<file path="src/rtl/unary_pkg.sv">
// Shared types and helpers for the unary stream collector.
// Optional bound outputs are enabled with UNARY_COLLECTOR_BOUNDS_EN.
package unary_pkg;

    function automatic int count_width(int w);
        return $clog2(w + 1);
    endfunction

    typedef enum logic [1:0] {
        IDLE,
        COLLECT,
        DONE
    } collector_state_t;

endpackage

</file>
<file path="src/rtl/unary_stream_collector_if.sv">
// Unary bit stream in, binary count out, both valid/ready.
// Optional bound outputs are enabled with UNARY_COLLECTOR_BOUNDS_EN.
interface unary_stream_collector_if #(
    parameter int COUNT_WIDTH = 6
);
    logic                   in_y;
    logic                   in_valid;
    logic                   in_ready;
    logic [COUNT_WIDTH-1:0] out_value;
    logic                   out_valid;
    logic                   out_ready;

    modport master (
        output in_y,
        output in_valid,
        input  in_ready,
        input  out_value,
        input  out_valid,
        output out_ready
    );

    modport slave (
        input  in_y,
        input  in_valid,
        output in_ready,
        output out_value,
        output out_valid,
        input  out_ready
    );
endinterface

</file>
<file path="src/rtl/unary_pop_counter.sv">
// Frame bit counter paired with a ones counter.
// Optional bound outputs are enabled with UNARY_COLLECTOR_BOUNDS_EN.
module unary_pop_counter #(
    parameter int COUNT_WIDTH = 6
) (
    input  logic                   clk,
    input  logic                   reset,
    input  logic                   inc,
    input  logic                   bit_in,
    input  logic                   clear,
    output logic [COUNT_WIDTH-1:0] bit_count,
    output logic [COUNT_WIDTH-1:0] ones
);

    always_ff @(posedge clk or negedge reset) begin
        if (!reset) begin
            bit_count <= '0;
            ones      <= '0;
        end else if (clear) begin
            bit_count <= '0;
            ones      <= '0;
        end else if (inc) begin
            bit_count <= bit_count + COUNT_WIDTH'(1);
            ones      <= ones + COUNT_WIDTH'(bit_in);
        end
    end

endmodule

</file>
<file path="src/rtl/unary_stream_collector.sv">
// Counts ones over a frame of unary bits, hands the count downstream.
// Optional bound outputs are enabled with UNARY_COLLECTOR_BOUNDS_EN.
module unary_stream_collector
    import unary_pkg::*;
#(
    parameter int INPUT_WIDTH = 32,
    parameter int COUNT_WIDTH = count_width(INPUT_WIDTH)
) (
    input  logic                   clk,
    input  logic                   reset,
    unary_stream_collector_if.slave bus,
`ifdef UNARY_COLLECTOR_BOUNDS_EN
    output logic [COUNT_WIDTH-1:0] lower_bound,
    output logic [COUNT_WIDTH-1:0] upper_bound,
`endif
    output logic                   overflow
);

    collector_state_t state_q;
    collector_state_t state_d;

    logic                   accept;
    logic                   last_bit;
    logic                   cnt_inc;
    logic                   cnt_clear;
    logic                   load_out;
    logic [COUNT_WIDTH-1:0] bit_count;
    logic [COUNT_WIDTH-1:0] ones;
    logic [COUNT_WIDTH-1:0] final_ones;

    assign bus.in_ready = (state_q != DONE);
    assign accept       = bus.in_valid && bus.in_ready;
    assign last_bit     = (bit_count == COUNT_WIDTH'(INPUT_WIDTH - 1));
    assign final_ones   = ones + COUNT_WIDTH'(bus.in_y);

    unary_pop_counter #(
        .COUNT_WIDTH(COUNT_WIDTH)
    ) u_pop (
        .clk      (clk),
        .reset    (reset),
        .inc      (cnt_inc),
        .bit_in   (bus.in_y),
        .clear    (cnt_clear),
        .bit_count(bit_count),
        .ones     (ones)
    );

    always_ff @(posedge clk or negedge reset) begin
        if (!reset) state_q <= IDLE;
        else        state_q <= state_d;
    end

    // IDLE counters are always zero, so the first bit is a plain increment
    always_comb begin
        state_d   = state_q;
        cnt_inc   = 1'b0;
        cnt_clear = 1'b0;
        load_out  = 1'b0;
        unique case (state_q)
            IDLE, COLLECT: begin
                if (accept) begin
                    cnt_inc = 1'b1;
                    if (last_bit) begin
                        load_out = 1'b1;
                        state_d  = DONE;
                    end else begin
                        state_d  = COLLECT;
                    end
                end
            end
            DONE: begin
                if (bus.out_valid && bus.out_ready) begin
                    cnt_clear = 1'b1;
                    state_d   = IDLE;
                end
            end
            default: state_d = IDLE;
        endcase
    end

    always_ff @(posedge clk or negedge reset) begin
        if (!reset) begin
            bus.out_value <= '0;
            bus.out_valid <= 1'b0;
        end else if (load_out) begin
            bus.out_value <= final_ones;
            bus.out_valid <= 1'b1;
        end else if (cnt_clear) begin
            bus.out_valid <= 1'b0;
        end
    end

    always_ff @(posedge clk or negedge reset) begin
        if (!reset) begin
            overflow <= 1'b0;
        end else if (bus.in_valid && !bus.in_ready) begin
            overflow <= 1'b1;
        end
    end

`ifdef UNARY_COLLECTOR_BOUNDS_EN
    assign lower_bound = ones;
    assign upper_bound = ones + COUNT_WIDTH'(INPUT_WIDTH) - bit_count;
`endif

endmodule

</file>
<file path="src/flat_wrapper.sv">
// flat-port wrapper written by rule: the top's interface ports become plain ports
module unary_stream_collector_flat import unary_pkg::*;
#(
    parameter int INPUT_WIDTH = 32,
    parameter int COUNT_WIDTH = count_width(INPUT_WIDTH)
)
  (clk, reset, overflow, bus_in_y, bus_in_valid, bus_in_ready, bus_out_value, bus_out_valid, bus_out_ready);
  unary_stream_collector_if #(.COUNT_WIDTH(COUNT_WIDTH)) bus_i ();
  input  logic clk;
  input  logic reset;
  output logic overflow;
  input wire logic [$bits(bus_i.in_y)-1:0] bus_in_y;
  input wire logic [$bits(bus_i.in_valid)-1:0] bus_in_valid;
  output wire logic [$bits(bus_i.in_ready)-1:0] bus_in_ready;
  output wire logic [$bits(bus_i.out_value)-1:0] bus_out_value;
  output wire logic [$bits(bus_i.out_valid)-1:0] bus_out_valid;
  input wire logic [$bits(bus_i.out_ready)-1:0] bus_out_ready;
  assign bus_i.in_y = bus_in_y;
  assign bus_i.in_valid = bus_in_valid;
  assign bus_in_ready = bus_i.in_ready;
  assign bus_out_value = bus_i.out_value;
  assign bus_out_valid = bus_i.out_valid;
  assign bus_i.out_ready = bus_out_ready;
  unary_stream_collector #(.INPUT_WIDTH(INPUT_WIDTH), .COUNT_WIDTH(COUNT_WIDTH)) u_core (.clk(clk), .reset(reset), .bus(bus_i), .overflow(overflow));
endmodule
</file>
<file path="config.mk">
export PLATFORM = ihp-sg13g2
export DESIGN_NAME = unary_stream_collector_flat
export DESIGN_NICKNAME = d
export VERILOG_FILES = /design/src/rtl/unary_pkg.sv /design/src/rtl/unary_stream_collector_if.sv /design/src/rtl/unary_pop_counter.sv /design/src/rtl/unary_stream_collector.sv /design/src/flat_wrapper.sv
export SDC_FILE = /design/constraint.sdc
export NUM_CORES = 1
export LEC_CHECK = 0
export ABC_AREA = 1
export ABC_CLOCK_PERIOD_IN_PS = 1100
export BUFFER_PORTS_ARGS = -buffer_cell sg13g2_buf_2
export CORE_AREA = 18 18 81 84
export CTS_BUF_LIST = sg13g2_buf_8 sg13g2_buf_16
export CTS_CLUSTER_DIAMETER = 120
export DETAILED_ROUTE_END_ITERATION = 8
export DIE_AREA = 0 0 99 102
export HOLD_SLACK_MARGIN = 0.12
export PLACE_DENSITY = 0.72
export REMOVE_ABC_BUFFERS = 1
export SYNTH_ARGS = -nofsm -noshare
export SYNTH_HDL_FRONTEND = slang
export SYNTH_HIERARCHICAL = 1
export SYNTH_SLANG_ARGS = --single-unit
</file>
<file path="constraint.sdc">
create_clock -name clk -period 1.1 [get_ports clk]
set_input_delay 0.11 -clock clk [delete_from_list [all_inputs] [get_ports clk]]
set_output_delay 0.11 -clock clk [all_outputs]
set_load 0.01 [all_outputs]
</file>
After elaboration in Yosys (flattened, before gate mapping):

Index checks and enable logic that the tools add are counted.
W data, S select, Z words.

* add/sub/neg operators: 2
* multiply operators: 0
* div/mod/pow operators: 0
* $lt $le $gt $ge: 0
* equality and inequality tests: 6
* shifts and indexed selects: 0
* mux-type cells: 17
* bitwise gates (word level): 0
* reduce and logical (&&, ||, !) cells: 9

Operators with widths (count)
* $mux W6: 4
* $mux W1: 9
* $add A6 B1 Y6: 1
* $add A6 B1 Y6 const B: 1
* $eq A6 B5 Y1 const B: 1
* $mux W2: 3
* $ne A2 B1 Y1 const B: 2
* $pmux W2 S2: 1
* $reduce_bool A2 Y1: 2
* $logic_and A1 B1 Y1: 3
* $eq A2 B1 Y1 const B: 1
* $eq A2 B2 Y1 const B: 1
* $logic_not A2 Y1: 1
* $ne A2 B2 Y1 const B: 1
* $reduce_and A2 Y1: 1
* $reduce_or A2 Y1: 1
* $logic_not A1 Y1: 1

* register bits after elaboration: 22
* latch bits: 0
* memory bits (writable): 0
* ROM bits: 0
* input port bits: 5
* output and inout port bits: 9
* logic and storage cells: 40
* memories: 0

Longest topological paths before layout:

Gate-level depths: netlist of the first run.

* depth in word-level cells: 6
* gate-level depth with buffers: 7

Cells and area by module:

The synthesis of the first run kept the hierarchy.

Modules (own cells, without submodules)
* unary_pop_counter: times used 1, cells an instance 65, area an instance 1019.7 um^2, sequential area each 587.9 um^2
* unary_stream_collector: times used 1, cells an instance 59, area an instance 929.0 um^2, sequential area each 489.9 um^2

Worst setup path after synthesis of the first run:

Ideal clock, no wire load.

* path kind: reg2reg
* start point: reg u_core.state_q[1]
* end point: reg u_core.u_pop.ones[5]
* setup time: 0.118 ns
* arrival time: 0.774 ns
* setup slack: 0.208 ns
* cell stages (with the launch flop): 6
* path buffers: 0
* period minus slack after synthesis: 0.892 ns
* cells stage by stage: dfrbpq_1 > nor2b_1 > nand3_1 > nor2_2 > nand3_1 > nor2b_1

* cells in the longest elaborated chain, start to end: 5
* elaborated cells between the ends (all ways): 11
* those cells by class: 3 x eq/ne; 4 x mux; 4 x reduce/logical

RTL lines
* start: declaration: line unary_stream_collector.sv:19 `collector_state_t state_q;`
* start signal: assignment: line unary_stream_collector.sv:50 `else state_q <= state_d;`
* $ne A2 B2 Y1: line unary_stream_collector.sv:31 `assign bus.in_ready = (state_q != DONE);`
* $logic_and A1 B1 Y1: line unary_stream_collector.sv:32 `assign accept = bus.in_valid && bus.in_ready;`
* $mux W1: line unary_stream_collector.sv:61 `if (accept) begin`
* $mux W1 *: line unary_stream_collector.sv:59 `unique case (state_q)`
* via u_core.cnt_inc: line unary_stream_collector.sv:24 `logic cnt_inc;`
* $reduce_bool A2 Y1 (no source line) *
* end signal: assignment: line unary_pop_counter.sv:24 `ones <= ones + COUNT_WIDTH'(bit_in);`
* end: declaration: line unary_pop_counter.sv:12 `output logic [COUNT_WIDTH-1:0] ones`

Mark *: on every way through the listed nets, which the timed path passes. The rest lies on a longest branch.
A chain may end at the register's enable or synchronous reset.

Final worst setup path of the first run:

Ends and elaborated chain as after synthesis.

==> results.toml, run 1 <==
[run_status]
outcome = "finished clean"

[die]
fp.dieArea_um2 = 10100
num_tap_cells = 0
core_area_um2 = 4010
io_pins = 14
start_util_pct = 48.6
die_h_um = 102
die_w_um = 99
rows = 17

[timing]
setup_viol = 0
rsz0062_at_grt = "no"
drv_fanout = 0
worst_pin_slew_ns = 0.218
slew_headroom_pct = 91.3
finalSetupTns_ns = 0
hold_violations = 0
finalMaxSlewViolations = 0
finalClockSkew_ns = 0.00176
max_freq_ghz = 1.02
fin_hold_ws_ns = 0.131
fin_crit_ns = 0.979
fin_crit_sh_pct = 89.0

[power]
peakVddDrop_mv = 9.43
power_density_nw_per_um2 = 1240
p_total_mw = 2.78
static-leakage-power_nw = 125

[setup_path]
timing.rr.start = "u_core/state_q[1]$_DFFE_PN0P_"
r2r_slack_ns = 0.12
arrival_ns = 1.01
worstPathMaxFanout = 7
required_ns = 1.13
end_kind = "flip-flop"
crit_path_top_delay_cell = "dfrbpq_1"
start_kind = "flip-flop"
cpPeakStageDelay_ns = 0.20
r2r_end = "u_core/u_pop/ones[5]$_DFFE_PN0P_"
path_cells = "nor2b_1 > buf_2 > nand3_1 > nor2_2 > nand3_1 > nor2b_1"
critPathKind = "reg -> reg"
rr_worst_depth = 6

[clock_network]
cts-root-buf = "buf_8"
clockBufferDepth = 2
cts_tree = "done"
clk_latency_ns = 0.14
holdBufCountCts = 0
cts.sink_count = 22
cts_buffers = 5
htree_levels = 2
cts.clk_slew.worst_paths_ns = 0.03
cts_setup_buffers = 0

[worst_hold_path]
whs_endpoint = "u_core/state_q[0]$_DFFE_PN0P_"
hp-class = "in -> reg"
min_path_cells = 2
hp-start = "bus_in_valid"

[yosys]
synthesis.area_um2 = 1950
yosysUniqueCellTypes = 19
syn_inst = 124
ys_seq_area_share_pct = 55.3
synth_seq_cells = 22
ys.warnings.count = 5
syn_avg_cell_area_um2 = 15.7

[routing]
drcViolationCount = 0
wl_per_cell_um = 19.3
firstDrtPassIters = 4
first_iter_violations = 54
metal4WireLength_um = 73
metal3_length_um = 1080
vias = 831
antenna_left = 0
wirelength_metal2_um = 1740
drt-total-wl_um = 2890
via_per_inst = 5.54

[grt]
grt_pass1_wl_um = 4940
use_metal4_pct = 0
top_usage_layer = "Metal2"
globalRoutemetal3Util_pct = 5.91
grt_pass1_vias = 838
antenna_found_initial = 0
grtUsagemetal2_pct = 13.0
grt_start_max_net_pins = 9
overflow = 0
grt_util_all_layers_pct = 4.55

[finish]
drive_above_1_share_pct = 19.3
nFillCells = 217
antenna_cells = 0
stdcell_area_um2 = 2230
nets = 155
area_growth_pct = 14.6

[run]
maxCapViolCount = 0

[place]
io_buffers = 13
place_congestion = 0.449
place_area_um2 = 2100
dp_hpwl_um = 2290
-- final cells by class --
cell class / count / area (µm²) / share of cell area, %
Clock inverter: 2 / 10.9 / 0.487
Multi-Input combinational cell: 85 / 769 / 34.4
Inverter: 16 / 87.1 / 3.90
Sequential cell: 22 / 1080 / 48.3
Timing Repair Buffer: 20 / 171 / 7.64
Clock buffer: 5 / 118 / 5.28
-- placed cells by master, fill, tap and decap left out --
master	instances
a21oi_1	6
and2_1	1
buf_1	6
buf_2	14
buf_8	5
dfrbpq_1	22
inv_1	18
nand2_1	23
nand2_2	3
nand2b_1	2
nand2b_2	1
nand3_1	10
nand4_1	1
nor2_1	9
nor2_2	1
nor2b_1	5
nor2b_2	3
nor3_1	6
nor3_2	2
o21ai_1	9
xnor2_1	3
-- logic make-up (layout without fill, tap and decap cells) --
logic type | Yosys count | count (layout) | synth area share, %
and+or+nand+nor | 67 | 67 | 30.3
buffers and inverters | 17 | 43 | 5.21
AOI/OAI and AO/OA | 15 | 15 | 6.98
DFF | 22 | 22 | 55.3
xor gates and xnor gates | 3 | 3 | 2.23
-- power by group --
part / total (mW) / internal, mW / switching, mW
clock network: 0.535 / 0.340 / 0.195
registers: 1.68 / 1.50 / 0.174
logic: 0.564 / 0.274 / 0.290
total: 2.78 / 2.12 / 0.659
-- Yosys cell counts --
library cell  count  share of area, %
a21oi_1           6               2.8
and2_1            1              0.47
buf_4             1              0.74
dfrbpq_1         22                55
inv_1            16               4.5
nand2_1          23               8.6
nand2_2           3               1.7
nand2b_1          2              0.93
nand2b_2          1              0.74
nand3_1          10               4.7
nand4_1           1              0.56
nor2_1            9               3.4
nor2_2            1              0.56
nor2b_1           5               2.3
nor2b_2           3               2.0
nor3_1            6               2.8
nor3_2            2               1.7
o21ai_1           9               4.2
xnor2_1           3               2.2
-- metal layers --
metal   vias up  share of wire (%)
Metal1      465                  -
Metal3       12                 37
Metal5        -                  0
Metal4        0                2.5
Metal2      354                 60
-- through the flow --
step                      util, %  std cells  worst slack [ns]
after floorplan                 -        123             0.208
after global placement       52.4        143             0.139
after detailed placement     52.4        143            0.0584
after CTS                    55.7        150            0.0594
after global routing         55.7        150            0.0203
final                        55.7        150             0.121
-- worst max-delay path: cells and delay by family (launching register included) --
kind | cells | cell delay (ns)
buffers and inverters | 1 | 0.13
AND/OR/NAND/NOR | 5 | 0.54
flip-flops | 1 | 0.20
-- state kept, by name (all words and copies together), names as in the netlist --
name and count:
u_core/state_q 2, u_core/u_pop/ones 6, u_core/u_pop/bit_count 6, u_core/bus.out_valid 1, u_core/bus.out_value 6, u_core/overflow 1
-- what timing repair did --
| item | 4_1_cts | 5_1_grt |
|---|---|---|
| gates resized for setup | 0 | 1 |
| hold endpoints to repair | 0 | 0 |
| endpoints found under the setup margin | 0 | 4 |
-- how the worst max path moves through the flow --
stage	from	end	cells after the start
detailed placement	bus_in_valid	u_core/u_pop/ones[5]$_DFFE_PN0P_	7
global route	u_core/state_q[1]$_DFFE_PN0P_	u_core/u_pop/ones[5]$_DFFE_PN0P_	6
floorplan	u_core/state_q[1]$_DFFE_PN0P_	u_core/u_pop/ones[5]$_DFFE_PN0P_	5
CTS	u_core/state_q[1]$_DFFE_PN0P_	u_core/u_pop/ones[5]$_DFFE_PN0P_	6
global placement	bus_in_valid	u_core/u_pop/ones[3]$_DFFE_PN0P_	7
finish	u_core/state_q[1]$_DFFE_PN0P_	u_core/u_pop/ones[5]$_DFFE_PN0P_	6
Note: power is estimated with default switching activity, not from simulation.
==> run 2, diff against run 1 <==
GPL_TIMING_DRIVEN = 0   (was unset)
==> results.toml, run 2 (same netlist as run 1, synthesis figures left out) <==
[routing]
wl_per_cell_um = 19.9
vias = 841
drt-total-wl_um = 2970
drcViolationCount = 0
metal3_length_um = 1200
via_per_inst = 5.64
metal4WireLength_um = 24
first_iter_violations = 29
firstDrtPassIters = 4
antenna_left = 0
wirelength_metal2_um = 1740

[clock_network]
cts_buffers = 5
cts_setup_buffers = 0
clockBufferDepth = 2
cts-root-buf = "buf_8"
holdBufCountCts = 0
clk_latency_ns = 0.14
htree_levels = 2
cts.clk_slew.worst_paths_ns = 0.03
cts_tree = "done"
cts.sink_count = 22

[grt]
grt_pass1_vias = 889
grt_pass1_wl_um = 5250
grt_util_all_layers_pct = 4.63
overflow = 0
antenna_found_initial = 0
grt_start_max_net_pins = 9

[setup_path]
crit_path_top_delay_cell = "dfrbpq_1"
end_kind = "flip-flop"
crit_top_cell = "nand2_1"
path_cells = "nand2_1 > nor3_2 > nand2_2 > buf_2 > buf_4 > inv_1 > nand2_1 > o21ai_1"
critPathTopFamily = "simple AND/OR/NAND/NOR gates"
start_kind = "flip-flop"
critPathKind = "reg -> reg"
required_ns = 1.11
worstPathMaxFanout = 8
path_buf_inv = 3
arrival_ns = 1.01
cpPeakStageDelay_ns = 0.21

[run_status]
outcome = "finished clean"

[die]
rows = 17
start_util_pct = 48.6
fp.dieArea_um2 = 10100
die_w_um = 99
num_tap_cells = 0
die_h_um = 102
core_area_um2 = 4010
io_pins = 14

[run]
maxCapViolCount = 0

[finish]
nets = 154
drive_above_1_share_pct = 21.5
final_cell_mix = "nand2_1, dfrbpq_1, inv_1, buf_2, nand3_1"
fin_util_pct = 55.9
antenna_cells = 0
stdcell_area_um2 = 2240
area_growth_pct = 15.0
fin_cells = 149
reg_top3 = "u_core/bus.out_value: 6 flops, u_core/u_pop/bit_count: 6 flops, u_core/u_pop/ones: 6 flops"
mostFrequentLayoutCell = "nand2_1"

[place]
place_congestion = 0.450
dp.cells = 142
io_buffers = 13
place_area_um2 = 2100
dp_slack_ns = -0.0894
dp_hpwl_um = 2210

[worst_hold_path]
hp-class = "in -> reg"

[timing]
worst_pin_slew_ns = 0.247
rsz0062_at_grt = "no"
fin_crit_ns = 0.997
setup_viol = 0
drv_fanout = 0
finalClockSkew_ns = 0.00257
hold_violations = 0
max_freq_ghz = 1.00
finalSetupTns_ns = 0
slew_headroom_pct = 90.2
finalMaxSlewViolations = 0
fin_ws_ns = 0.103
fin_hold_ws_ns = 0.148
fin_crit_sh_pct = 90.6

[power]
power_density_nw_per_um2 = 1250
p_total_mw = 2.79
static-leakage-power_nw = 124
peakVddDrop_mv = 5.91
==> run 2: cell types whose count changed in the layout (fill, tap and decap cells not counted), sizes merged <==
cell	before	now
buf	25	24
==> run 2: repair_timing <==
action / CTS / global route
gates resized for setup: 1 / 4
endpoints found under the hold margin: 0 / 0
cloned: 0 / 0
setup endpoints to repair: 2 / 10
==> run 2: report_power, final <==
group | internal (mW) | total (mW) | switching (mW)
logic | 0.276 | 0.573 | 0.297
registers | 1.50 | 1.68 | 0.175
clock network | 0.340 | 0.542 | 0.202
total | 2.12 | 2.79 | 0.674
==> run 2: cell type report <==
cell class / count / area [µm²]
clock buffers: 5 / 118
fillers: 216 / 1770
inverters: 16 / 87.1
repair buffers: 19 / 171
clock inverters: 2 / 10.9
flip-flops and latches: 22 / 1080
multi-input cells: 85 / 777
==> run 2: worst paths after layout <==
check | startpoint | endpoint | slack, ns | cells past startpoint
setup / recovery | u_core/u_pop/bit_count[2]$_DFFE_PN0P_ | u_core/bus.out_value[4]$_DFFE_PN0P_ | 0.10 | 8
hold / removal | bus_in_valid | u_core/state_q[0]$_DFFE_PN0P_ | 0.15 | 2
setup reg to reg | u_core/u_pop/bit_count[2]$_DFFE_PN0P_ | u_core/bus.out_value[4]$_DFFE_PN0P_ | 0.10 | 8
hold reg to reg | u_core/bus.out_value[3]$_DFFE_PN0P_ | u_core/bus.out_value[3]$_DFFE_PN0P_ | 0.29 | 2
max in group asynchronous | reset | u_core/bus.out_valid$_DFFE_PN0P_ | 0.49 | 3
min in group asynchronous | reset | u_core/u_pop/ones[1]$_DFFE_PN0P_ | 0.30 | 2
==> run 2: layer usage <==
layer	up-vias	global-route usage, %	part of all wire, %
Metal2	366	12.1	59
Metal5	-	0	0
Metal3	10	6.95	41
Metal1	465	-	-
Metal4	0	0	0.81
